<file path="src/rtl/cic_agc.sv">
// Automatic gain control for the CIC decimator output shift: windowed peak tracking,
// fast gain reduction on overload, slow increase on weak signal, and a manual bypass.
module cic_agc #(
    parameter int WINDOW_LOG2    = 10,
    parameter int GAIN_MIN       = 0,
    parameter int GAIN_MAX       = 52,
    parameter int GAIN_INIT      = 20,
    parameter int HI_THRESH      = 1536,
    parameter int LO_THRESH      = 384,
    parameter int HOLD_WINDOWS   = 4,
    parameter int SETTLE_SAMPLES = 2
) (
    input  logic               osc_clk,
    input  logic               rst,
    input  logic               d_clk,
    input  logic signed [11:0] d_in,
    input  logic               agc_en,
    input  logic        [7:0]  manual_gain,
    output logic        [7:0]  gain,
    output logic               gain_upd,
    output logic               clip,
    output logic        [10:0] peak
);

    localparam int CW = WINDOW_LOG2 + 1;
    localparam int HW = $clog2(HOLD_WINDOWS + 1);
    localparam int SW = (SETTLE_SAMPLES > 1) ? $clog2(SETTLE_SAMPLES) : 1;

    localparam logic [CW-1:0] WIN_LAST    = CW'((1 << WINDOW_LOG2) - 1);
    localparam logic [SW-1:0] SETTLE_LAST = SW'(SETTLE_SAMPLES - 1);
    localparam logic [HW-1:0] HOLD_N      = HW'(HOLD_WINDOWS);
    localparam logic [7:0]    G_MIN       = 8'(GAIN_MIN);
    localparam logic [7:0]    G_MAX       = 8'(GAIN_MAX);
    localparam logic [7:0]    G_INIT      = 8'(GAIN_INIT);
    localparam logic [10:0]   HI          = 11'(HI_THRESH);
    localparam logic [10:0]   LO          = 11'(LO_THRESH);
    localparam logic [10:0]   FULL        = 11'h7FF;

    typedef enum logic [1:0] {MANUAL, MEASURE, DECIDE, SETTLE} state_t;

    state_t         state;
    logic           d_clk_q;
    logic [10:0]    wpeak;
    logic [CW-1:0]  count;
    logic [HW-1:0]  hold;
    logic [SW-1:0]  settle_cnt;

    logic           sample_ev;
    logic           full;
    logic [10:0]    mag;
    logic [10:0]    wpeak_next;
    logic [7:0]     man_gain;
    logic [7:0]     dec_gain;
    logic [HW-1:0]  hold_inc;
    logic [HW-1:0]  dec_hold;

    // -2048 has no positive twin in 12 bits, so it saturates to full scale
    always_comb begin
        sample_ev = d_clk & ~d_clk_q;
        if (d_in == 12'sh800)
            mag = FULL;
        else if (d_in[11])
            mag = 11'(-d_in);
        else
            mag = d_in[10:0];
        full       = (mag == FULL);
        wpeak_next = (mag > wpeak) ? mag : wpeak;

        if (int'(manual_gain) < GAIN_MIN)
            man_gain = G_MIN;
        else if (int'(manual_gain) > GAIN_MAX)
            man_gain = G_MAX;
        else
            man_gain = manual_gain;

        hold_inc = hold + HW'(1);
        dec_gain = gain;
        dec_hold = '0;
        if (wpeak > HI && gain > G_MIN) begin
            dec_gain = gain - 8'd1;
        end else if (wpeak < LO) begin
            if (hold_inc >= HOLD_N) begin
                if (gain < G_MAX)
                    dec_gain = gain + 8'd1;
                else
                    dec_hold = HOLD_N;
            end else begin
                dec_hold = hold_inc;
            end
        end
    end

    always_ff @(posedge osc_clk) begin
        if (rst) begin
            state      <= MANUAL;
            d_clk_q    <= 1'b0;
            gain       <= G_INIT;
            gain_upd   <= 1'b0;
            clip       <= 1'b0;
            peak       <= '0;
            wpeak      <= '0;
            count      <= '0;
            hold       <= '0;
            settle_cnt <= '0;
        end else begin
            d_clk_q  <= d_clk;
            gain_upd <= 1'b0;
            clip     <= 1'b0;
            if (state == MANUAL) begin
                if (agc_en) begin
                    state <= MEASURE;
                    wpeak <= '0;
                    count <= '0;
                    hold  <= '0;
                end else begin
                    gain     <= man_gain;
                    gain_upd <= (man_gain != gain);
                end
            end else if (!agc_en) begin
                state <= MANUAL;
            end else begin
                case (state)
                    MEASURE: begin
                        if (sample_ev) begin
                            // Overload wins over window completion; the window is thrown away
                            if (full) begin
                                clip       <= 1'b1;
                                peak       <= wpeak_next;
                                wpeak      <= '0;
                                count      <= '0;
                                settle_cnt <= '0;
                                state      <= SETTLE;
                                if (gain > G_MIN) begin
                                    gain     <= gain - 8'd1;
                                    gain_upd <= 1'b1;
                                    hold     <= '0;
                                end
                            end else begin
                                wpeak <= wpeak_next;
                                count <= count + CW'(1);
                                if (count == WIN_LAST)
                                    state <= DECIDE;
                            end
                        end
                    end
                    DECIDE: begin
                        clip       <= sample_ev & full;
                        peak       <= wpeak;
                        wpeak      <= '0;
                        count      <= '0;
                        gain       <= dec_gain;
                        hold       <= dec_hold;
                        settle_cnt <= '0;
                        if (dec_gain != gain) begin
                            gain_upd <= 1'b1;
                            state    <= SETTLE;
                        end else begin
                            state <= MEASURE;
                        end
                    end
                    SETTLE: begin
                        if (sample_ev) begin
                            clip <= full;
                            if (settle_cnt == SETTLE_LAST) begin
                                state <= MEASURE;
                                wpeak <= '0;
                                count <= '0;
                            end else begin
                                settle_cnt <= settle_cnt + SW'(1);
                            end
                        end
                    end
                    default: state <= MANUAL;
                endcase
            end
        end
    end

endmodule

</file>
<file path="config.mk">
export PLATFORM = asap7
export DESIGN_NAME = cic_agc
export DESIGN_NICKNAME = d
export VERILOG_FILES = /design/src/rtl/cic_agc.sv
export SDC_FILE = /design/constraint.sdc
export NUM_CORES = 1
export LEC_CHECK = 0
export ABC_AREA = 1
export BUFFER_PORTS_ARGS = -buffer_cell BUFx3_ASAP7_75t_R
export CAP_MARGIN = 30
export CORE_MARGIN = 1
export CORE_UTILIZATION = 44
export CORNER = TC
export DETAILED_ROUTE_END_ITERATION = 12
export PLACE_DENSITY_LB_ADDON = 0.25
export SLEW_MARGIN = 20
export SYNTH_ARGS = -nofsm -noshare
export SYNTH_HDL_FRONTEND = slang
export SYNTH_SLANG_ARGS = --single-unit
</file>
<file path="constraint.sdc">
# times in ps, capacitances in fF
create_clock -name osc_clk -period 800 [get_ports osc_clk]
set_clock_uncertainty 20 [all_clocks]
set_input_delay 80 -clock osc_clk [delete_from_list [all_inputs] [get_ports osc_clk]]
set_output_delay 80 -clock osc_clk [all_outputs]
set_load 1 [all_outputs]
</file>
==> impl_metrics.json, run 1 <==
{
  "status": "completed",
  "wl_m3_um": 648,
  "synth-main-ff-cell": "DFFHQNx1",
  "min_path_type": "in -> reg",
  "place_hpwl_um": 966.5,
  "vias": 4527,
  "r2r.worst_path.cells": 10,
  "dr_wl_m4_um": 64,
  "synth_nets": 601,
  "num_rows": 44,
  "clock_latency_ps": 60,
  "grt-ovfl-total": 0,
  "avgRoutedWirePerCell_um": 1.709,
  "netlist_area_um2": 64.78,
  "rrSetupSlack_ps": 258,
  "yosysTopAreaCellShare": 0.2251,
  "synth_warnings": 1,
  "setup.worst_path.class": "reg -> reg",
  "core_um2": 143.7,
  "whs_ps": 17.82,
  "die_h_um": 14.13,
  "arrival_ps": 568,
  "wl_m2_um": 456,
  "period_needed_ps": 541.9,
  "antenna_cells": 0,
  "grtUsageTotal": 0.07645,
  "finalWorstSetupSlack_ps": 258.1,
  "pwr_density_cell_nw_per_um2": 3197,
  "max-vdd-ir-drop_uv": 707.7,
  "start_kind": "flop",
  "multiInputGateArea_um2": 44.19,
  "first_pass_iters": 3,
  "num-nets-final": 633,
  "initial_utilization": 0.4508,
  "cts_resized": 0,
  "detail-route-antenna-nets": 0,
  "period_share": 0.6774,
  "cts_buffers": 5,
  "ios": 45,
  "cts_tree": "done",
  "synthTopCellsByArea": "DFFHQNx1 (23%), AOI21x1 (11%), OAI21x1 (9.4%)",
  "yosysMostFrequentCell": "INVx1",
  "setup_tns_ps": 0,
  "synth_seq_cells": 50,
  "io_buffers": 44,
  "grt_pass1_wl_um": 2014,
  "clkSinkCount": 50,
  "first_iter_violations": 85,
  "avgViaCountPerCell": 6.486,
  "drv_cap": 0,
  "pre_cts_slack_ps": 260.0,
  "h-tree-depth": 2,
  "yosys-top-cells-count": "INVx1 (91), AOI21x1 (61), NAND2x1 (61)",
  "r2r_end": "wpeak[6]",
  "yosysSeqAreaShare": 0.2251,
  "cts_hold_buf": 0,
  "min_path_cells": 2,
  "syn_area_per_cell_um2": 0.1123,
  "regArea_um2": 14.58,
  "cts_buffer_depth": 2,
  "final_hold_viol_count": 0,
  "drive_above_1_share": 0.2213,
  "synth_cells": 577,
  "timing.critical_path.required_ps": 826,
  "cts_setup_buffers": 0,
  "min_from": "d_clk",
  "tightest_slew_ps": 214.2,
  "setup_viol": 0,
  "drc": 0,
  "place_congestion": 0.5483,
  "nFillCells": 797,
  "fmax_mhz": 1845,
  "crit_path_end_kind": "flop",
  "ys_types": 31,
  "area_growth_pct": 8.710,
  "slew_viol_final": 0,
  "p_leak_nw": 58.00,
  "drt-total-wl_um": 1193,
  "rr_startpoint": "state[1]",
  "synth_area_leader_cell": "DFFHQNx1",
  "die-area_um2": 199.7,
  "async_flop_share": 0,
  "slew_headroom": 0.3308,
  "clkTransAtPathRegs_ps": 29,
  "root_buffer": "BUFx4",
  "die_w_um": 14.13,
  "rsz0062_at_grt": "false",
  "hold_end": "d_clk_q",
  "path_max_fanout": 14,
  "grt_max_degree": 31,
  "grt_pass1_vias": 4469
}
[sequential cells by signal (all words and copies together), names as in the netlist]
signal / flops
hold: 3
state: 2
gain: 8
clip: 1
gain_upd: 1
count: 11
wpeak: 11
settle_cnt: 1
peak: 11
d_clk_q: 1
[critical path, stage by stage, from the launching register on]
cell and delay, ps:
DFFHQNx1 73, INVx1 61, NOR2x1 40, INVx1 26
NOR2x1 13, INVx1 25, AND3x1 65, INVx1 66
NOR2x1 88, OAI21x1 30, AOI21x1 17
[worst max path at each step]
stage	start	end	slack, ps	cells past startpoint
2_1_floorplan	d_in[11]	gain[3]	349	15
3_3_place_gp	state[1]	count[0]	266	9
3_5_place_dp	state[1]	count[0]	260	9
4_1_cts	state[1]	wpeak[9]	258	10
5_1_grt	state[1]	wpeak[9]	228	10
6_report	state[1]	wpeak[6]	258	10
[cell usage in the layout, fill, tap and decap left out, drive strengths merged]
master,instances
AND2,20
NAND2,69
XOR2,27
BUF,51
AOI21,61
OA22,1
AO22,1
AND4,2
NOR3,2
AO21,21
NAND3,17
OR3,28
AOI211,2
OR5,1
INV,98
OAI21,52
NOR2,58
OR2,2
MAJ,1
DFFHQN,50
OA21,9
AND3,35
OA211,2
[final cells by class]
cell class,count,share of cell area
Multi-Input combinational cell,411,0.6275
Sequential cell,50,0.2070
Inverter,96,0.06211
Timing Repair Buffer,45,0.05590
Tap cell,88,0.03644
Clock buffer,6,0.008903
Clock inverter,2,0.002070
[cell families after synthesis]
kind of cell / share of synthesized area
AO/OA/AOI/OAI: 0.2593
AND/OR/NAND/NOR: 0.3540
buffers and inverters: 0.09273
flip-flops: 0.2251
adder cells (fa/ha/maj): 0.002026
XOR/XNOR: 0.06685
[where the power goes]
| part | internal [W] | total, W | switching, W |
|---|---|---|---|
| Clock | 0.0000147 | 0.0000399 | 0.0000251 |
| Sequential | 0.0000819 | 0.0000879 | 0.00000595 |
| Combinational | 0.0000397 | 0.0000974 | 0.0000576 |
[metal layers]
| layer | up-vias | GRT usage |
|---|---|---|
| M3 | 134 | 0.1729 |
| M1 | 1921 | - |
| M5 | 2 | 0.01711 |
| M6 | 0 | 0 |
| M2 | 2446 | 0.1615 |
| M4 | 24 | 0.01437 |
| M7 | - | 0 |
[metrics by stage]
| step | utilization | instances | area, um^2 | total power [W] |
|---|---|---|---|---|
| finish | 0.4901 | 698 | 70.42 | 0.0002252 |
| global route | 0.4901 | 698 | 70.42 | 0.0002330 |
| CTS | 0.4901 | 698 | 70.42 | 0.0002261 |
| detailed placement | 0.4847 | 690 | 69.65 | 0.0001889 |
| global placement | 0.4847 | 690 | 69.65 | 0.0001882 |
| floorplan | - | 577 | 64.78 | 0.0001741 |
Note: power is estimated with default switching activity, not from simulation.
==> run 2, diff against run 1 <==
==> constraint.sdc (replaced) <==
# times in ps, capacitances in fF
create_clock -name osc_clk -period 520 [get_ports osc_clk]
set_clock_uncertainty 20 [all_clocks]
set_input_delay 52 -clock osc_clk [delete_from_list [all_inputs] [get_ports osc_clk]]
set_output_delay 52 -clock osc_clk [all_outputs]
set_load 1 [all_outputs]
==> run 2 against run 1 <==
Effect of this change:
- clock power up 53%
- via count up 1.6%
- register-to-register slack worse by 190 ps
- sequential power up 52%
- critical path depth increased by 4
==> impl_metrics.json, run 2 (synthesized netlist as in run 1, its figures left out) <==
{
  "period_needed_ps": 447.4,
  "setup_viol": 0,
  "grt_pass1_wl_um": 2024,
  "drv_cap": 0,
  "die-area_um2": 199.7,
  "slew_headroom": 0.5607,
  "top_regs": "count (11), peak (11), wpeak (11)",
  "antenna_cells": 0,
  "hold_end": "d_clk_q",
  "cp_top_family": "simple AND/OR/NAND/NOR gates",
  "avgRoutedWirePerCell_um": 1.705,
  "cts_tree": "done",
  "num_rows": 44,
  "grt_pass1_vias": 4509,
  "finalWorstSetupSlack_ps": 72.57,
  "rr_startpoint": "gain[2]",
  "cts_buffers": 5,
  "rsz0062_at_grt": "false",
  "first_pass_iters": 2,
  "multiInputGateArea_um2": 44.19,
  "avgViaCountPerCell": 6.526,
  "r2r.worst_path.cells": 14,
  "layout_common_cells": "INVx1 (91), NAND2x1 (61), AOI21x1 (61)",
  "final_hold_viol_count": 0,
  "h-tree-depth": 2,
  "initial_utilization": 0.4508,
  "path_max_fanout": 7,
  "vias": 4601,
  "clock_latency_ps": 59,
  "final_common_cell": "INVx1",
  "grt_max_degree": 31,
  "pwr_density_cell_nw_per_um2": 4897,
  "ios": 45,
  "regArea_um2": 14.58,
  "cts_resized": 0,
  "min_from": "d_clk",
  "rrSetupSlack_ps": 73,
  "min_path_type": "in -> reg",
  "core_um2": 143.7,
  "r2r_end": "gain[1]",
  "min_path_cells": 3,
  "pre_cts_slack_ps": 39.06,
  "grtUsageTotal": 0.07696,
  "whs_ps": 7.608,
  "status": "completed",
  "grt-ovfl-total": 0,
  "cts_hold_buf": 2,
  "critPathBufInv": 1,
  "arrival_ps": 474,
  "first_iter_violations": 50,
  "max-vdd-ir-drop_uv": 1408,
  "clkTransAtPathRegs_ps": 29,
  "crit_chain": "INVx2 -> NOR2x1 -> NAND2x1 -> NOR2x1 -> NAND2x1 -> NOR2x1 -> NOR2x1 -> NOR2x1 -> NAND2x1 -> OAI21x1 -> AND3x1 -> NOR2x1 -> OAI21x1 -> AOI21x1",
  "detail-route-antenna-nets": 0,
  "place_hpwl_um": 973.3,
  "die_w_um": 14.13,
  "area_growth_pct": 9.611,
  "timing.critical_path.required_ps": 546,
  "setup_tns_ps": 0,
  "drt-total-wl_um": 1202,
  "io_buffers": 44,
  "p_leak_nw": 58.87,
  "die_h_um": 14.13,
  "drc": 0,
  "start_kind": "flop",
  "root_buffer": "BUFx4",
  "fmax_mhz": 2235,
  "cts_setup_buffers": 0,
  "setup.worst_path.class": "reg -> reg",
  "place_congestion": 0.5403,
  "critPathMaxStageDelay_ps": 73,
  "slew_viol_final": 0,
  "num-nets-final": 640,
  "drive_above_1_share": 0.2301,
  "clkSinkCount": 50,
  "nFillCells": 806,
  "crit_path_end_kind": "flop",
  "tightest_slew_ps": 140.6,
  "cts_buffer_depth": 2,
  "path_common_cell": "NOR2x1",
  "period_share": 0.8604,
  "crit_slowest_cell": "DFFHQNx1"
}
[run 2: changes by cell type in the layout (fill, tap and decap cells not counted), sizes merged]
cell,before,now
BUF,51,58
[run 2: stage by stage]
step | power (W) | instances | cell area [um^2] | util
final | 0.0003477 | 705 | 71.00 | 0.4941
after global routing | 0.0003607 | 705 | 71.00 | 0.4941
after CTS | 0.0003501 | 705 | 71.00 | 0.4941
after detailed placement | 0.0002923 | 695 | 70.09 | 0.4877
after global placement | 0.0002912 | 695 | 70.09 | 0.4877
after floorplan | 0.0002678 | 577 | 64.78 | -
[run 2: how the worst max path moves through the flow]
stage / start / end / depth (start not counted)
3_5_place_dp: d_in[11] / gain[1] / 15
5_1_grt: gain[2] / gain[1] / 14
4_1_cts: gain[2] / gain[1] / 14
2_1_floorplan: state[1] / wpeak[1] / 12
3_3_place_gp: d_in[11] / gain[3] / 15
6_report: gain[2] / gain[1] / 14
[run 2: layout make-up]
| class | instances | share of cell area |
|---|---|---|
| Clock buffer | 6 | 0.008830 |
| Clock inverter | 2 | 0.002053 |
| Inverter | 96 | 0.06160 |
| Multi-Input combinational cell | 411 | 0.6224 |
| Sequential cell | 50 | 0.2053 |
| Tap cell | 88 | 0.03614 |
| Timing Repair Buffer | 52 | 0.06366 |
[run 2: power breakdown]
part | leakage (nW) | internal, W | switching [W]
logic | 46.9 | 0.0000624 | 0.0000906
clock network | 0.887 | 0.0000227 | 0.0000383
registers | 11.1 | 0.000126 | 0.00000771
total | 58.9 | 0.000211 | 0.000137
[run 2: worst min-delay path: stages]
cell and delay [ps]:
BUFx2 15, BUFx3 17, AND2x2 19
[run 2: layer usage]
layer | global-route usage | vias up | routed length (um)
M4 | 0.01518 | 25 | 76
M3 | 0.1765 | 166 | 652
M6 | 0 | 0 | 0
M2 | 0.1579 | 2475 | 444
M5 | 0.01837 | 0 | 28
M1 | - | 1935 | -
M7 | 0 | - | 0
==> run 3, diff against run 2 <==
--- a/config.mk
+++ b/config.mk
@@ -8,10 +8,14 @@
 export ABC_AREA = 1
 export BUFFER_PORTS_ARGS = -buffer_cell BUFx3_ASAP7_75t_R
 export CAP_MARGIN = 30
+export CELL_PAD_IN_SITES_DETAIL_PLACEMENT = 2
+export CELL_PAD_IN_SITES_GLOBAL_PLACEMENT = 2
+export CORE_ASPECT_RATIO = 1.75
 export CORE_MARGIN = 1
-export CORE_UTILIZATION = 44
+export CORE_UTILIZATION = 38
 export CORNER = TC
 export DETAILED_ROUTE_END_ITERATION = 12
+export GPL_ROUTABILITY_DRIVEN = 0
 export PLACE_DENSITY_LB_ADDON = 0.25
 export SLEW_MARGIN = 20
 export SYNTH_ARGS = -nofsm -noshare
==> run 3 against run 2 <==
Effect of this change:
- via count fell by 0.41%
- die area up 15%
- clock power fell by 2%
- cell count grew 5.2%
- critical path depth unchanged
- highest routed layer unchanged
==> impl_metrics.json, run 3 (synthesized netlist as in run 1, its figures left out) <==
{
  "pwr_density_cell_nw_per_um2": 4859,
  "crit_chain": "INVx2 -> NOR2x1 -> NAND2x1 -> NOR2x1 -> NAND2x1 -> NOR2x1 -> NOR2x1 -> NOR2x1 -> NAND2x1 -> OAI21x1 -> AND3x1 -> NOR2x1 -> OAI21x1 -> AOI21x1",
  "avgViaCountPerCell": 6.175,
  "period_needed_ps": 455.5,
  "drv_cap": 0,
  "place_inst": 733,
  "min_path_type": "in -> reg",
  "path_depth": 14,
  "place_hpwl_um": 1279,
  "clock_latency_ps": 60,
  "initial_utilization": 0.3875,
  "path_max_fanout": 7,
  "final_hold_viol_count": 0,
  "area_growth_pct": 11.21,
  "grt_max_degree": 31,
  "layout_common_cells": "INVx1 (91), NAND2x1 (61), AOI21x1 (61)",
  "rsz0062_at_grt": "false",
  "setup.worst_path.class": "reg -> reg",
  "tightest_slew_ps": 154.6,
  "grtUsageTotal": 0.08423,
  "root_buffer": "BUFx4",
  "setup_viol": 0,
  "rr_startpoint": "gain[2]",
  "cp_top_family": "simple AND/OR/NAND/NOR gates",
  "stdcell_count": 742,
  "grt_pass1_vias": 4931,
  "cts_buffers": 5,
  "antenna_cells": 0,
  "clkPwrFrac": 0.170,
  "h-tree-depth": 2,
  "path_common_cell": "NOR2x1",
  "p_leak_nw": 58.79,
  "die_w_um": 11.87,
  "status": "completed",
  "regArea_um2": 14.58,
  "die-area_um2": 228.7,
  "drc": 0,
  "p_int_w": 0.0002104,
  "power_w": 0.0003500,
  "slew_viol_final": 0,
  "slew_headroom": 0.5170,
  "crit_path_end_kind": "flop",
  "drive_above_1_share": 0.2289,
  "vias": 4582,
  "grt_pass1_wl_um": 2421,
  "detail-route-antenna-nets": 0,
  "cts_buffer_depth": 2,
  "setup_tns_ps": 0,
  "first_iter_violations": 54,
  "wl_m2_um": 460,
  "setup.worst_path.start": "gain[2]",
  "clkSinkCount": 50,
  "start_kind": "flop",
  "drt-total-wl_um": 1506,
  "switching_share": 0.3987,
  "io_buffers": 44,
  "cts_tree": "done",
  "p_seq_frac": 0.382,
  "top_regs": "count (11), peak (11), wpeak (11)",
  "die_h_um": 19.27,
  "timing.critical_path.required_ps": 550,
  "crit_path_end": "gain[1]",
  "clkTransAtPathRegs_ps": 30,
  "dr_wl_m4_um": 38,
  "first_pass_iters": 3,
  "core_um2": 167.2,
  "r2r_end": "gain[1]",
  "multiInputGateArea_um2": 44.19,
  "combPwrFrac": 0.448,
  "arrival_ps": 485,
  "avgRoutedWirePerCell_um": 2.030,
  "num_rows": 63,
  "critPathMaxStageDelay_ps": 76,
  "crit_slowest_cell": "DFFHQNx1",
  "num-nets-final": 640,
  "wl_m3_um": 975,
  "fmax_mhz": 2195,
  "rrSetupSlack_ps": 65,
  "critPathBufInv": 1,
  "max-vdd-ir-drop_uv": 1644,
  "p_switching_w": 0.0001396,
  "r2r.worst_path.cells": 14,
  "period_share": 0.8759,
  "final_common_cell": "INVx1",
  "grt-ovfl-total": 0,
  "nFillCells": 1159,
  "ios": 45
}
==> run 3: area by class of cell <==
cell class	instances	share of cell area
multi-input combinational	411	0.6134
sequential	50	0.2024
timing repair buffer	52	0.06274
inverter	96	0.06072
tap	126	0.05100
clock buffer	6	0.008703
clock inverter	1	0.001012
==> run 3: timing repair <==
item                                   in CTS  in global routing
resized for setup                           0                  0
hold buffers                                2                  0
setup endpoints to repair                   0                  0
endpoints found under the hold margin       2                  0
setup buffers                               0                  0
==> run 3: stage by stage <==
step / area [um^2] / hold WS (ps) / utilization / setup WS (ps)
CTS: 72.04 / 1.835 / 0.4309 / 62.23
detailed placement: 71.19 / 34.03 / 0.4259 / 34.14
finish: 72.04 / 3.946 / 0.4309 / 64.52
global route: 72.04 / 1.226 / 0.4309 / 42.47
floorplan: 64.78 / 31.38 / - / 88.30
global placement: 71.19 / 33.39 / 0.4259 / 37.21
==> run 3: how the worst min path moves through the flow <==
stage / startpoint / endpoint / slack, ps / cells past startpoint
2_1_floorplan: hold[2] / hold[2] / 31 / 1
3_3_place_gp: hold[2] / hold[2] / 33 / 1
3_5_place_dp: hold[2] / hold[2] / 34 / 1
4_1_cts: d_clk / d_clk_q / 2 / 3
5_1_grt: d_clk / d_clk_q / 1 / 3
6_report: d_clk / d_clk_q / 4 / 3
==> run 3: power groups by stage <==
stage / registers [W] / clock network [W] / logic, W
finish: 0.000134 / 0.0000595 / 0.000157
global route: 0.000135 / 0.0000640 / 0.000165
floorplan: 0.000136 / 0 / 0.000132
detailed placement: 0.000139 / 0 / 0.000158
global placement: 0.000139 / 0 / 0.000156
CTS: 0.000134 / 0.0000609 / 0.000159
==> run 3: per-layer routing <==
metal / global-route usage / share of wire
M2: 0.1345 / 0.31
M3: 0.2275 / 0.65
M4: 0.01057 / 0.025
M5: 0.02239 / 0.021
M6: 0 / 0
M7: 0 / 0
==> run 3: worst register-to-register path, stage delays in order (launching register included) <==
cell	delay (ps)
DFFHQNx1	76
INVx2	33
NOR2x1	28
NAND2x1	23
NOR2x1	21
NAND2x1	30
NOR2x1	25
NOR2x1	41
NOR2x1	43
NAND2x1	25
OAI21x1	17
AND3x1	21
NOR2x1	13
OAI21x1	12
AOI21x1	17
